==> config.mk <==
export PLATFORM = asap7
export DESIGN_NAME = idex_skid_stage
export DESIGN_NICKNAME = d
export VERILOG_FILES = /design/src/rtl/idex_pkg.sv /design/src/rtl/pipe_skid_buf.sv /design/src/rtl/idex_skid_stage.sv
export SDC_FILE = /design/constraint.sdc
export NUM_CORES = 1
export LEC_CHECK = 0
export BUFFER_PORTS_ARGS = -buffer_cell BUFx2_ASAP7_75t_R
export CAP_MARGIN = 25
export CORE_MARGIN = 1.2
export CORE_UTILIZATION = 45
export CORNER = BC
export CTS_CLUSTER_DIAMETER = 10
export DETAILED_ROUTE_END_ITERATION = 6
export GPL_ROUTABILITY_DRIVEN = 0
export PLACE_DENSITY_LB_ADDON = 0.1
export SYNTH_ARGS = -nofsm -noshare
export SYNTH_HDL_FRONTEND = slang
export SYNTH_SLANG_ARGS = --single-unit
==> constraint.sdc <==
# times in ps, capacitances in fF
create_clock -name clk -period 430 [get_ports clk]
set_input_delay 64.5 -clock clk [delete_from_list [all_inputs] [get_ports clk]]
set_output_delay 64.5 -clock clk [all_outputs]
set_load 2 [all_outputs]
==> src/rtl/idex_pkg.sv <==
// ID/EX stage shared constants: control-word layout and the NOP control value.
package idex_pkg;

  localparam int CTRL_W = 8;

  // Control bit positions inside the packed control word.
  localparam int CTRL_REGDST   = 7;
  localparam int CTRL_MEMREAD  = 6;
  localparam int CTRL_MEMTOREG = 5;
  localparam int CTRL_ALUOP_HI = 4;
  localparam int CTRL_ALUOP_LO = 3;
  localparam int CTRL_MEMWRITE = 2;
  localparam int CTRL_ALUSRC   = 1;
  localparam int CTRL_REGWRITE = 0;

  // ALUOp is a 2-bit field starting at CTRL_ALUOP_LO.
  localparam int ALUOP_W = CTRL_ALUOP_HI - CTRL_ALUOP_LO + 1;

  // Bubble control: no register or memory write, nothing architecturally visible.
  localparam logic [CTRL_W-1:0] CTRL_NOP = '0;

  // Extract the ALUOp field from a control word.
  function automatic logic [ALUOP_W-1:0] ctrl_aluop(input logic [CTRL_W-1:0] c);
    return c[CTRL_ALUOP_HI:CTRL_ALUOP_LO];
  endfunction

endpackage

==> src/rtl/pipe_skid_buf.sv <==
// Generic 2-entry skid buffer: main entry drives the output, skid entry
// absorbs the one extra beat that arrives while the output is stalled.
module pipe_skid_buf #(
  parameter int PAY_W = 8
) (
  input  logic             clk,
  input  logic             rst,
  input  logic             flush,
  input  logic             in_valid,
  output logic             in_ready,
  input  logic [PAY_W-1:0] in_data,
  output logic             out_valid,
  input  logic             out_ready,
  output logic [PAY_W-1:0] out_data
);

  logic [PAY_W-1:0] main_q, main_d, skid_q, skid_d;
  logic             main_vld_q, main_vld_d, skid_vld_q, skid_vld_d;
  logic             accept, drain;

  // Skid only fills while main is full, so !skid_vld is the free-slot flag.
  assign in_ready  = !skid_vld_q;
  assign out_valid = main_vld_q;
  assign out_data  = main_q;
  assign accept    = in_valid && in_ready;
  assign drain     = main_vld_q && out_ready;

  // Next-state: keep FIFO order, refill main from skid before taking new input.
  always_comb begin
    main_d     = main_q;
    main_vld_d = main_vld_q;
    skid_d     = skid_q;
    skid_vld_d = skid_vld_q;
    if (flush) begin
      main_vld_d = 1'b0;
      skid_vld_d = 1'b0;
    end else if (!main_vld_q || drain) begin
      if (skid_vld_q) begin
        // in_ready is low here, so no same-cycle accept can compete.
        main_d     = skid_q;
        main_vld_d = 1'b1;
        skid_vld_d = 1'b0;
      end else begin
        main_vld_d = accept;
        if (accept) main_d = in_data;
      end
    end else if (accept) begin
      skid_d     = in_data;
      skid_vld_d = 1'b1;
    end
  end

  // State registers; reset clears payload as well as valid bits.
  always_ff @(posedge clk) begin
    if (rst) begin
      main_q     <= '0;
      skid_q     <= '0;
      main_vld_q <= 1'b0;
      skid_vld_q <= 1'b0;
    end else begin
      main_q     <= main_d;
      skid_q     <= skid_d;
      main_vld_q <= main_vld_d;
      skid_vld_q <= skid_vld_d;
    end
  end

endmodule

==> src/rtl/idex_skid_stage.sv <==
// ID/EX pipeline register with valid/ready flow control, skid buffering,
// flush, bubble-masked control and a saturating stall counter.
module idex_skid_stage #(
  parameter int DATA_W = 32,
  parameter int RID_W  = 5,
  parameter int CTRL_W = idex_pkg::CTRL_W,
  parameter int CNT_W  = 16
) (
  input  logic              clk,
  input  logic              rst,
  input  logic              flush,
  input  logic              in_valid,
  output logic              in_ready,
  input  logic [RID_W-1:0]  in_rs,
  input  logic [RID_W-1:0]  in_rt,
  input  logic [RID_W-1:0]  in_rd,
  input  logic [CTRL_W-1:0] in_ctrl,
  input  logic [DATA_W-1:0] in_imm,
  input  logic [DATA_W-1:0] in_read1,
  input  logic [DATA_W-1:0] in_read2,
  output logic              out_valid,
  input  logic              out_ready,
  output logic [RID_W-1:0]  out_rs,
  output logic [RID_W-1:0]  out_rt,
  output logic [RID_W-1:0]  out_rd,
  output logic [CTRL_W-1:0] out_ctrl,
  output logic [DATA_W-1:0] out_imm,
  output logic [DATA_W-1:0] out_read1,
  output logic [DATA_W-1:0] out_read2,
  output logic [CNT_W-1:0]  stall_cnt
);
  import idex_pkg::*;

  localparam int PAY_W = 3*RID_W + CTRL_W + 3*DATA_W;
  localparam logic [CNT_W-1:0] CNT_MAX = '1;

  logic [PAY_W-1:0]  pay_in, pay_out;
  logic [CTRL_W-1:0] ctrl_raw;
  logic [CNT_W-1:0]  cnt_q, cnt_d;

  assign pay_in = {in_rs, in_rt, in_rd, in_ctrl, in_imm, in_read1, in_read2};

  pipe_skid_buf #(.PAY_W(PAY_W)) u_buf (
    .clk       (clk),
    .rst       (rst),
    .flush     (flush),
    .in_valid  (in_valid),
    .in_ready  (in_ready),
    .in_data   (pay_in),
    .out_valid (out_valid),
    .out_ready (out_ready),
    .out_data  (pay_out)
  );

  assign {out_rs, out_rt, out_rd, ctrl_raw, out_imm, out_read1, out_read2} = pay_out;

  // Payload may be stale after a flush; only the control word is guaranteed clean.
  assign out_ctrl = out_valid ? ctrl_raw : CTRL_NOP[CTRL_W-1:0];

  // Stall counter next value: count held-but-not-taken cycles, stick at max.
  always_comb begin
    cnt_d = cnt_q;
    if (out_valid && !out_ready && (cnt_q != CNT_MAX)) cnt_d = cnt_q + 1'b1;
  end

  // Stall counter register; flush deliberately leaves it alone.
  always_ff @(posedge clk) begin
    if (rst) cnt_q <= '0;
    else     cnt_q <= cnt_d;
  end

  assign stall_cnt = cnt_q;

endmodule

# [After elaboration in Yosys (flattened, before gate mapping)]
# Index checks and enable logic that the tools add are counted.
[totals] output_inout_bits=137 wordCells=26 ff_bits=256 inputBits=124
[op_classes] add_sub_neg=1 eq_ne=1 muxes=4 bitwise_logic=2 n_reduce_logical=13
[op_table] op="119-bit 2-to-1 mux" count=2
[op_table] op="16-bit by 1-bit adder with 16-bit output, second input constant" count=1
[op_table] op="16-bit inequality test, second input constant" count=1
[op_table] op="8-bit 2-to-1 mux" count=1
[op_table] op="3-bit AND reduction" count=2
[op_table] op="1-bit logical AND" count=4
[op_table] op="1-bit logical NOT" count=3
[op_table] op="3-bit OR reduction" count=1
[op_table] op="1-bit NOT" count=2
[op_table] op="2-bit nonzero test" count=1
[op_table] op="2-bit OR reduction" count=1
[op_table] op="1-bit logical OR" count=1
[op_table] op="1-bit 2-to-1 mux" count=1

# [Longest topological paths before layout]
# Gate-level depths: netlist (run 1).
[depth] depth_word=4 depth_mapped=7 depth_no_buf=5

# [By module]
# A second synthesis (run 1) with hierarchy kept.
[unflattened] cells_unflattened=1304 hier_area_um2=170.338
[modules_own_cells] mod="pipe_skid_buf" instances=1 cells_each=1189 area_per_inst_um2=156.021 seq_area_each_um2=69.984
[modules_own_cells] mod="idex_skid_stage" instances=1 cells_each=115 area_per_inst_um2=14.318 seq_area_each_um2=4.666

# [Worst setup path after synthesis (run 1)]
# Ideal clock, no wire load.
[synth_timing] kind="input-to-reg" from="input out_ready" to="register u_buf.skid_q[0]" t_arrival_ps=195.9 slack_ps=218.9 setup_ps=15.2 required_ps=414.8 path_buffers=2 stages=6 path_cell_list="OR2x2 -> OR4x1 -> BUFx2 -> BUFx2 -> NAND2x1 -> OA211x2"
[synth_via] elab_chain_cells=4
[synth_rtl] item="start: declaration" line="idex_skid_stage.sv:22" rtl="input logic out_ready,"
[synth_rtl] item="1-bit logical AND" line="pipe_skid_buf.sv:26" rtl="assign drain = main_vld_q && out_ready;"
[synth_rtl] item="1-bit logical OR" line="pipe_skid_buf.sv:37" rtl="end else if (!main_vld_q || drain) begin"
[synth_rtl] item="1-bit NOT (no line)"
[synth_rtl] item="3-bit AND reduction (no line)"
[synth_rtl] item="end signal: assignment" line="pipe_skid_buf.sv:62" rtl="skid_q <= skid_d;"
[synth_rtl] item="end: declaration" line="pipe_skid_buf.sv:17" rtl="logic [PAY_W-1:0] main_q, main_d, skid_q, skid_d;"
# No other way between the ends.
# A chain may end at the register's enable or synchronous reset.

# [Worst setup path after layout (run 1)]
[layout_timing] from="register u_buf.skid_vld_q" to="register u_buf.main_q[42], in the netlist u_buf.out_data[42]"
[layout_via] elab_chain_cells=4 word_cells_on_any_way=5 classes_between="1 x mux; 4 x reduce/logical"
[layout_rtl] item="start: declaration" line="pipe_skid_buf.sv:18" rtl="logic main_vld_q, main_vld_d, skid_vld_q, skid_vld_d;"
[layout_rtl] item="start signal: assignment" line="pipe_skid_buf.sv:64" rtl="skid_vld_q <= skid_vld_d;"
[layout_rtl] item="1-bit logical NOT" line="pipe_skid_buf.sv:22" rtl="assign in_ready = !skid_vld_q;"
[layout_rtl] item="1-bit logical AND" line="pipe_skid_buf.sv:25" rtl="assign accept = in_valid && in_ready;"
[layout_rtl] item="2-bit nonzero test (no line)"
[layout_rtl] item="3-bit AND reduction (no line)"
[layout_rtl] item="end signal: assignment" line="pipe_skid_buf.sv:61" rtl="main_q <= main_d;"
[layout_rtl] item="end: declaration" line="pipe_skid_buf.sv:17"
# Several ways; a longest one is shown, not always the timed one.

==> results of run 1 <==
==> worst max-delay path, cell delays in order (launching register included) <==
cell      delay, ps
DFFHQNx3         81
BUFx6f           35
NAND2x1          52
OA211x2          25
AOI211x1         10
==> per-layer routing <==
layer,GRT usage,wire [um]
M7,0,0
M3,0.166,1670
M4,0.0314,331
M6,0,0
M2,0.220,1570
M5,0.0283,179
==> Yosys cell counts (all sizes together) <==
cell / number
AOI211: 122
BUF: 219
AO221: 1
OR5: 2
OR4: 6
OR2: 6
XNOR2: 4
AO21: 1
NOR3: 1
OA211: 241
NAND2: 242
OA21: 5
OAI21: 1
AND3: 6
AND2: 4
DFFHQN: 256
AOI21: 1
OR3: 8
NOR2: 13
INV: 138
==> power breakdown <==
part           internal (mW)  switching (mW)
clock network          0.388           0.318
registers              0.946          0.0259
logic                  0.100           0.115
==> cell type report <==
type / instances / area, sq um / area share
inverter: 138 / 6.05 / 0.0319
sequential: 256 / 74.7 / 0.394
timing repair buffer: 278 / 21.0 / 0.111
tap: 144 / 4.20 / 0.0222
multi-input combinational: 664 / 76.6 / 0.404
clock buffer: 50 / 6.94 / 0.0366
==> placed cells by master (no fill, tap or decap), types with 8 or more instances in the layout <==
cell,Yosys,routed
BUFx2,218,270
OA211x2,241,241
BUFx6f,0,8
BUFx3,1,11
AOI211x1,122,122
BUFx4f,0,8
NAND2x1,242,242
BUFx8,0,28
DFFHQNx1,256,255
NOR2x1,13,13
INVx1,138,137
==> cell families after synthesis <==
family / after synthesis / share of synthesized area
XOR/XNOR: 4 / 0.00370
AO/OA/AOI/OAI: 372 / 0.291
AND/OR/NAND/NOR: 288 / 0.147
flip-flops: 256 / 0.431
buffers and inverters: 357 / 0.127
==> worst paths after layout <==
| kind | from | end | slack [ps] | cells after the start |
|---|---|---|---|---|
| max | u_buf.skid_vld_q$_SDFFE_PP0P_ | u_buf.out_data[42]$_SDFFE_PP0P_ | 97 | 4 |
| min reg2reg | u_buf.out_data[65]$_SDFFE_PP0P_ | u_buf.out_data[65]$_SDFFE_PP0P_ | 40 | 1 |
| min | in_read2[8] | u_buf.skid_q[8]$_SDFFE_PP0P_ | 9 | 2 |
| max reg2reg | u_buf.skid_vld_q$_SDFFE_PP0P_ | u_buf.out_data[42]$_SDFFE_PP0P_ | 97 | 4 |
==> registers in the layout, indices dropped and copies added (netlist names) <==
name,count
u_buf.skid_q,119
u_buf.out_valid,1
u_buf.out_data,119
stall_cnt,16
u_buf.skid_vld_q,1
==> flow_metrics.tcl, run 1 <==
set metrics [dict create \
    cts.sinks 256 \
    netlist-cell-type-count 22 \
    max_slew_margin -0.222 \
    dpl.hpwl_um 2410 \
    status "finished, violations left" \
    route.detailed.drc 0 \
    syn_area_sq_um 173 \
    postCtsSetupRepairBufs 0 \
    finalWorstSetupSlack_ps 96.6 \
    ios 261 \
    maxCapViolCount 0 \
    postSynthAreaPerCell_sq_um 0.136 \
    cts_root_buf "BUFx4" \
    clock_latency_ps 76 \
    drt_wl_total_um 3740 \
    synth_top_area_share 0.431 \
    drt-pass1-iter-count 4 \
    path_class "reg2reg" \
    postLayoutCoreUtil 0.499 \
    cts_buffer_depth 3 \
    cts_hold_buf 0 \
    cts_buffers 30 \
    failed_checks "max-slew violations" \
    critPathRequiredTime_ps 495 \
    setup_tns_ps 0 \
    fin_nets 1492 \
    cp_data_arrival_time_ps 398 \
    report.final.slew_viol_count 66 \
    min_period_over_period 0.775 \
    placed_area_sq_um 183 \
    p_leak_nw 107 \
    seq_area_frac_synth 0.431 \
    max_slew.worst_pin.slew_ps 391 \
    worst_setup_hold_path_clk_slew_ps 13 \
    drt_iter0_markers 232 \
    dieArea_sq_um 485 \
    crit_fanout 126 \
    die_x_um 22.0 \
    io_buffer_count 260 \
    h-tree-depth 1 \
    synth_nets 1401 \
    synthCells 1277 \
    synth_area_leaders "DFFHQNx1 43%, OA211x2 16%, AOI211x1 12%" \
    row_count 72 \
    fp.coreArea_sq_um 380 \
    fin_skew_ps 5.46 \
    diodes 0 \
    grt_pass1_wl_um 5780 \
    place_ws_ps 135 \
    period_minus_slack_ps 333 \
    post_cts_resized 0 \
    groute.usage.overall 0.0908 \
    gr-total-overflow 0 \
    fin_area_sq_um 189 \
    yosysWarnings 1 \
    critPathLaunchType "register" \
    finalNonFillerCells 1530 \
    rsz0062_at_grt "false" \
    layout-drive-gt1-share 0.430 \
    end_kind "register" \
    min_path_type "in2reg" \
    vdd_drop_max_mv 2.56 \
    powerDensity_nw_per_um2 10000 \
    n_fill_cell 1972 \
    vias 11500 \
    post_drt_wl_per_cell_um 2.45 \
    die_h_um 22.0 \
    floorplan.initialDensity 0.456 \
    cts_tree "done" \
    setup_viol 0 \
    ys_ff_latch 256 \
    grt_max_degree 127 \
    grt_pass1_vias 10700 \
    hold_viol 0 \
    viasPerCell 7.49 \
    ant_nets 0 \
    holdWs_ps 8.60 \
    fmax_mhz 3000 \
    dp_cells 1480 \
    syn2layout_area_growth_pct 9.40 \
    total_power_mw 1.89 \
    yosys.area.top_type "DFFHQNx1" \
]
No activity file was read; power rests on OpenSTA's default activity.
==> run 2, diff against run 1 <==
clock period = 345 ps   (was 430 ps; I/O delays follow)
==> run 2 against run 1 <==
Against the previous run:
- the run now ends clean
- first-iteration DRC count is 5.6% higher
- clock skew hardly changed
- largest cell class unchanged
- clock power is 39% higher
- sequential power is 24% higher
- design area is 5.7% higher
- clock-buffer cell count stayed put
- sequential cell count stayed put
- worst hold slack worse by 2.8 ps
- die area stayed put
- cell count is 8.4% higher
- critical endpoint is now u_buf.out_data[115]$_SDFFE_PP0P_
==> flow_metrics.tcl, run 2 (same netlist as run 1, synthesis figures left out) <==
set metrics [dict create \
    cts_buffer_depth 3 \
    viasPerCell 7.17 \
    min_period_over_period 0.785 \
    rrSetupSlack_ps 74 \
    rsz0062_at_grt "false" \
    die_x_um 22.0 \
    diodes 0 \
    cts_tree "done" \
    fmax_mhz 3690 \
    placed_area_sq_um 183 \
    end_kind "register" \
    intPower_mw 1.91 \
    max_slew_margin 0.0730 \
    wl_m4_um 281 \
    cp_data_arrival_time_ps 330 \
    grt_pass1_wl_um 5850 \
    drt_iter0_markers 245 \
    p_leak_nw 115 \
    route.detailed.drc 0 \
    worst_setup_hold_path_clk_slew_ps 12 \
    postCtsSetupRepairBufs 0 \
    cts_root_buf "BUFx4" \
    path_class "reg2reg" \
    setup_tns_ps 0 \
    setup_viol 0 \
    switching_share 0.236 \
    crit_chain "BUFx6f -> OA211x2 -> AOI211x1" \
    layout-drive-gt1-share 0.479 \
    powerDensity_nw_per_um2 12500 \
    status "completed" \
    grt_max_degree 127 \
    dpl.hpwl_um 2420 \
    p_sw_uw 590 \
    die_h_um 22.0 \
    io_buffer_count 260 \
    gr-total-overflow 0 \
    layout_common_cells "388 x BUFx2, 255 x DFFHQNx1, 242 x NAND2x1, 241 x OA211x2, 137 x INVx1" \
    dp_cells 1487 \
    h-tree-depth 1 \
    post_drt_wl_per_cell_um 2.27 \
    fin_skew_ps 5.47 \
    report.final.slew_viol_count 0 \
    vias 11900 \
    row_count 72 \
    max_stage_delay_ps 66 \
    critPathLaunchType "register" \
    crit_fanout 126 \
    period_minus_slack_ps 271 \
    floorplan.initialDensity 0.456 \
    dieArea_sq_um 485 \
    mostFrequentLayoutCell "BUFx2" \
    maxCapViolCount 0 \
    drt-m2-wl_um 1610 \
    pwr-share-seq 0.485 \
    pwr-share-clk 0.394 \
    hold_viol 0 \
    syn2layout_area_growth_pct 15.6 \
    p_comb_frac 0.121 \
    fin_area_sq_um 200 \
    wl_m3_um 1710 \
    vdd_drop_max_mv 3.24 \
    ant_nets 0 \
    drt_wl_total_um 3760 \
    finalNonFillerCells 1659 \
    min_path_type "in2reg" \
    max_slew.worst_pin.slew_ps 297 \
    clock_latency_ps 75 \
    ios 261 \
    cts_buffers 31 \
    groute.usage.overall 0.0914 \
    fin_nets 1622 \
    critPathRequiredTime_ps 404 \
    fp.coreArea_sq_um 380 \
    critPathSlowestCell "OA211x2" \
    cts.sinks 256 \
    drt-pass1-iter-count 3 \
    grt_pass1_vias 11200 \
]
[run 2: cell count changes in the layout (fill, tap and decap cells not counted), sizes merged]
cell	delta
BUF	+129
[run 2: worst paths after layout]
check | startpoint | endpoint | depth (start not counted)
worst max-delay path | u_buf.skid_vld_q$_SDFFE_PP0P_ | u_buf.out_data[115]$_SDFFE_PP0P_ | 3
worst min-delay path | in_valid | u_buf.skid_vld_q$_SDFFE_PP0P_ | 4
worst max register to register | u_buf.skid_vld_q$_SDFFE_PP0P_ | u_buf.out_data[115]$_SDFFE_PP0P_ | 3
worst min register to register | u_buf.out_data[68]$_SDFFE_PP0P_ | u_buf.out_data[68]$_SDFFE_PP0P_ | 1
[run 2: routing by layer]
metal,vias up,share of wire,GRT usage
M1,4701,-,-
M2,6436,0.43,0.226
M3,567,0.45,0.171
M4,190,0.075,0.0260
M5,2,0.043,0.0244
M6,0,0,0
M7,-,0,0
[run 2: through the flow]
stage | worst slack [ps] | utilization | hold slack (ps) | power, mW
after floorplan | 147 | - | 37.4 | 1.45
final | 74.2 | 0.527 | 5.85 | 2.50
after detailed placement | 99.8 | 0.483 | 40.0 | 1.52
after CTS | 109 | 0.527 | 2.17 | 2.51
after global routing | 81.6 | 0.527 | 1.56 | 2.57
after global placement | 99.9 | 0.483 | 40.0 | 1.52
[run 2: layout make-up]
| class | count | area, sq um |
|---|---|---|
| clock buffers | 50 | 7.90 |
| fillers | 1917 | 180 |
| inverters | 138 | 6.05 |
| multi-input cells | 664 | 76.6 |
| flip-flops and latches | 256 | 74.7 |
| well taps | 144 | 4.20 |
| repair buffers | 407 | 30.8 |
[run 2: power by group through the flow]
| stage | Sequential, mW | Clock, mW | Combinational [mW] |
|---|---|---|---|
| global route | 1.21 | 1.03 | 0.321 |
| detailed placement | 1.24 | 0 | 0.274 |
| floorplan | 1.24 | 0 | 0.206 |
| finish | 1.21 | 0.984 | 0.303 |
| global placement | 1.24 | 0 | 0.274 |
| CTS | 1.21 | 0.996 | 0.307 |
[run 2: repair_timing]
action | 4_1_cts | 5_1_grt
hold buffers | 122 | 0
gates resized for setup | 0 | 0
endpoints found under the hold margin | 132 | 0
[run 2: critical path, delay by kind of cell (launching register included)]
kind / cells / cell delay (ps)
flip-flops: 1 / 56
AO/OA/AOI/OAI: 2 / 77
buffers and inverters: 1 / 33
==> run 3, diff against run 2 <==
clock period = 230 ps   (was 345 ps; I/O delays follow)
==> run 3 against run 2 <==
Against the previous run:
- the flow now finishes with violations (negative setup slack)
- die area unchanged
- sequential power is 50% higher
- routed wire length increased by 5.5%
- utilization is 4.8 points higher
- register-to-register slack got worse by 120 ps
==> flow_metrics.tcl, run 3 (same netlist as run 1, synthesis figures left out) <==
set metrics [dict create \
    diodes 0 \
    use_m3 0.183 \
    setup_viol 32 \
    fmax_mhz 3650 \
    dieArea_sq_um 485 \
    io_buffer_count 260 \
    maxCapViolCount 0 \
    drt_wl_total_um 3970 \
    route.detailed.drc 0 \
    max_slew.worst_pin.slew_ps 300 \
    finalNonFillerCells 1903 \
    holdWs_ps 4.91 \
    grt_pass1_wl_um 6150 \
    mostFrequentLayoutCell "BUFx2" \
    die_h_um 22.0 \
    finalWorstSetupSlack_ps -43.8 \
    period_minus_slack_ps 274 \
    cts_buffers 30 \
    viasPerCell 6.71 \
    max_slew_margin 0.0626 \
    dpl.hpwl_um 2510 \
    gr-usage-m2 0.226 \
    placed_area_sq_um 185 \
    groute.usage.overall 0.0951 \
    cp_data_arrival_time_ps 332 \
    vias 12800 \
    p_leak_nw 129 \
    worst_setup_hold_path_clk_slew_ps 12 \
    cts_tree "done" \
    busiest_layer "M2" \
    status "finished, violations left" \
    layout-drive-gt1-share 0.551 \
    critPathRequiredTime_ps 289 \
    powerDensity_nw_per_um2 17000 \
    path_class "reg2reg" \
    gr-total-overflow 0 \
    fin_area_sq_um 219 \
    setup_tns_ps -975 \
    grt_use_m4 0.0292 \
    fin_skew_ps 7.52 \
    grt_pass1_vias 12200 \
    min_period_over_period 1.19 \
    layout_common_cells "617 x BUFx2, 255 x DFFHQNx1, 242 x NAND2x1, 241 x OA211x2, 137 x INVx1" \
    end_kind "register" \
    dp_cells 1504 \
    die_x_um 22.0 \
    cts_buffer_depth 3 \
    rsz0062_at_grt "false" \
    crit_fanout 88 \
    fin_nets 1867 \
    h-tree-depth 1 \
    floorplan.initialDensity 0.456 \
    report.final.slew_viol_count 0 \
    cts_root_buf "BUFx4" \
    vdd_drop_max_mv 5.77 \
    critPathLaunchType "register" \
    min_path_type "in2reg" \
    ant_nets 0 \
    grt_max_degree 89 \
    drt_iter0_markers 283 \
    row_count 72 \
    rrSetupSlack_ps -44 \
    fp.coreArea_sq_um 380 \
    failed_checks "negative setup slack" \
    drt-pass1-iter-count 6 \
    cts.sinks 256 \
    clock_latency_ps 77 \
    syn2layout_area_growth_pct 26.2 \
    n_fill_cell 1950 \
    hold_viol 0 \
    post_drt_wl_per_cell_um 2.09 \
    ios 261 \
]
run 3: repair_timing:
action,in CTS,in global routing
hold endpoints to repair,242,59
hold buffers,291,58
setup buffers,0,2
resized for setup,6,4
endpoints found under the setup margin,1,23
pin swaps,0,1
run 3: area by class of cell:
class                   count  area, sq um  share of cell area
clock buffers              48         7.10              0.0325
well taps                 144         4.20              0.0192
repair buffers            653         49.9               0.228
multi-input cells         664         76.6               0.351
inverters                 138         6.05              0.0277
flip-flops and latches    256         74.7               0.342
run 3: worst max-delay path, stage by stage (launching register included):
cell,delay (ps)
DFFHQNx3,55
BUFx3,21
BUFx6f,19
OA211x2,57
AOI211x1,11
run 3: metrics by stage:
| step | setup WS (ps) | utilization | total power [mW] |
|---|---|---|---|
| after detailed placement | 21.0 | 0.488 | 2.28 |
| after global routing | 0.155 | 0.575 | 3.82 |
| after floorplan | 35.7 | - | 2.17 |
| after CTS | 0.0250 | 0.563 | 3.71 |
| after global placement | 23.0 | 0.488 | 2.28 |
| final | -43.8 | 0.575 | 3.71 |
run 3: final timing paths:
check | depth (start not counted) | start | to
setup reg to reg | 4 | u_buf.skid_vld_q$_SDFFE_PP0P_ | u_buf.out_data[110]$_SDFFE_PP0P_
setup / recovery | 4 | u_buf.skid_vld_q$_SDFFE_PP0P_ | u_buf.out_data[110]$_SDFFE_PP0P_
hold / removal | 5 | in_rd[2] | u_buf.out_data[106]$_SDFFE_PP0P_
hold reg to reg | 1 | stall_cnt[15]$_SDFFE_PP0P_ | stall_cnt[15]$_SDFFE_PP0P_
run 3: where the power goes:
part | internal [mW] | leakage (nW) | switching, mW
logic | 0.282 | 80.8 | 0.250
clock network | 0.766 | 5.96 | 0.596
registers | 1.77 | 41.9 | 0.0474
total | 2.82 | 129 | 0.893
run 3: routing by layer:
metal  vias up  routed length [um]
M1        5190                   -
M2        6749                1600
M3         645                1860
M4         180                 347
M5           0                 164
M6           0                   0
M7           -                   0
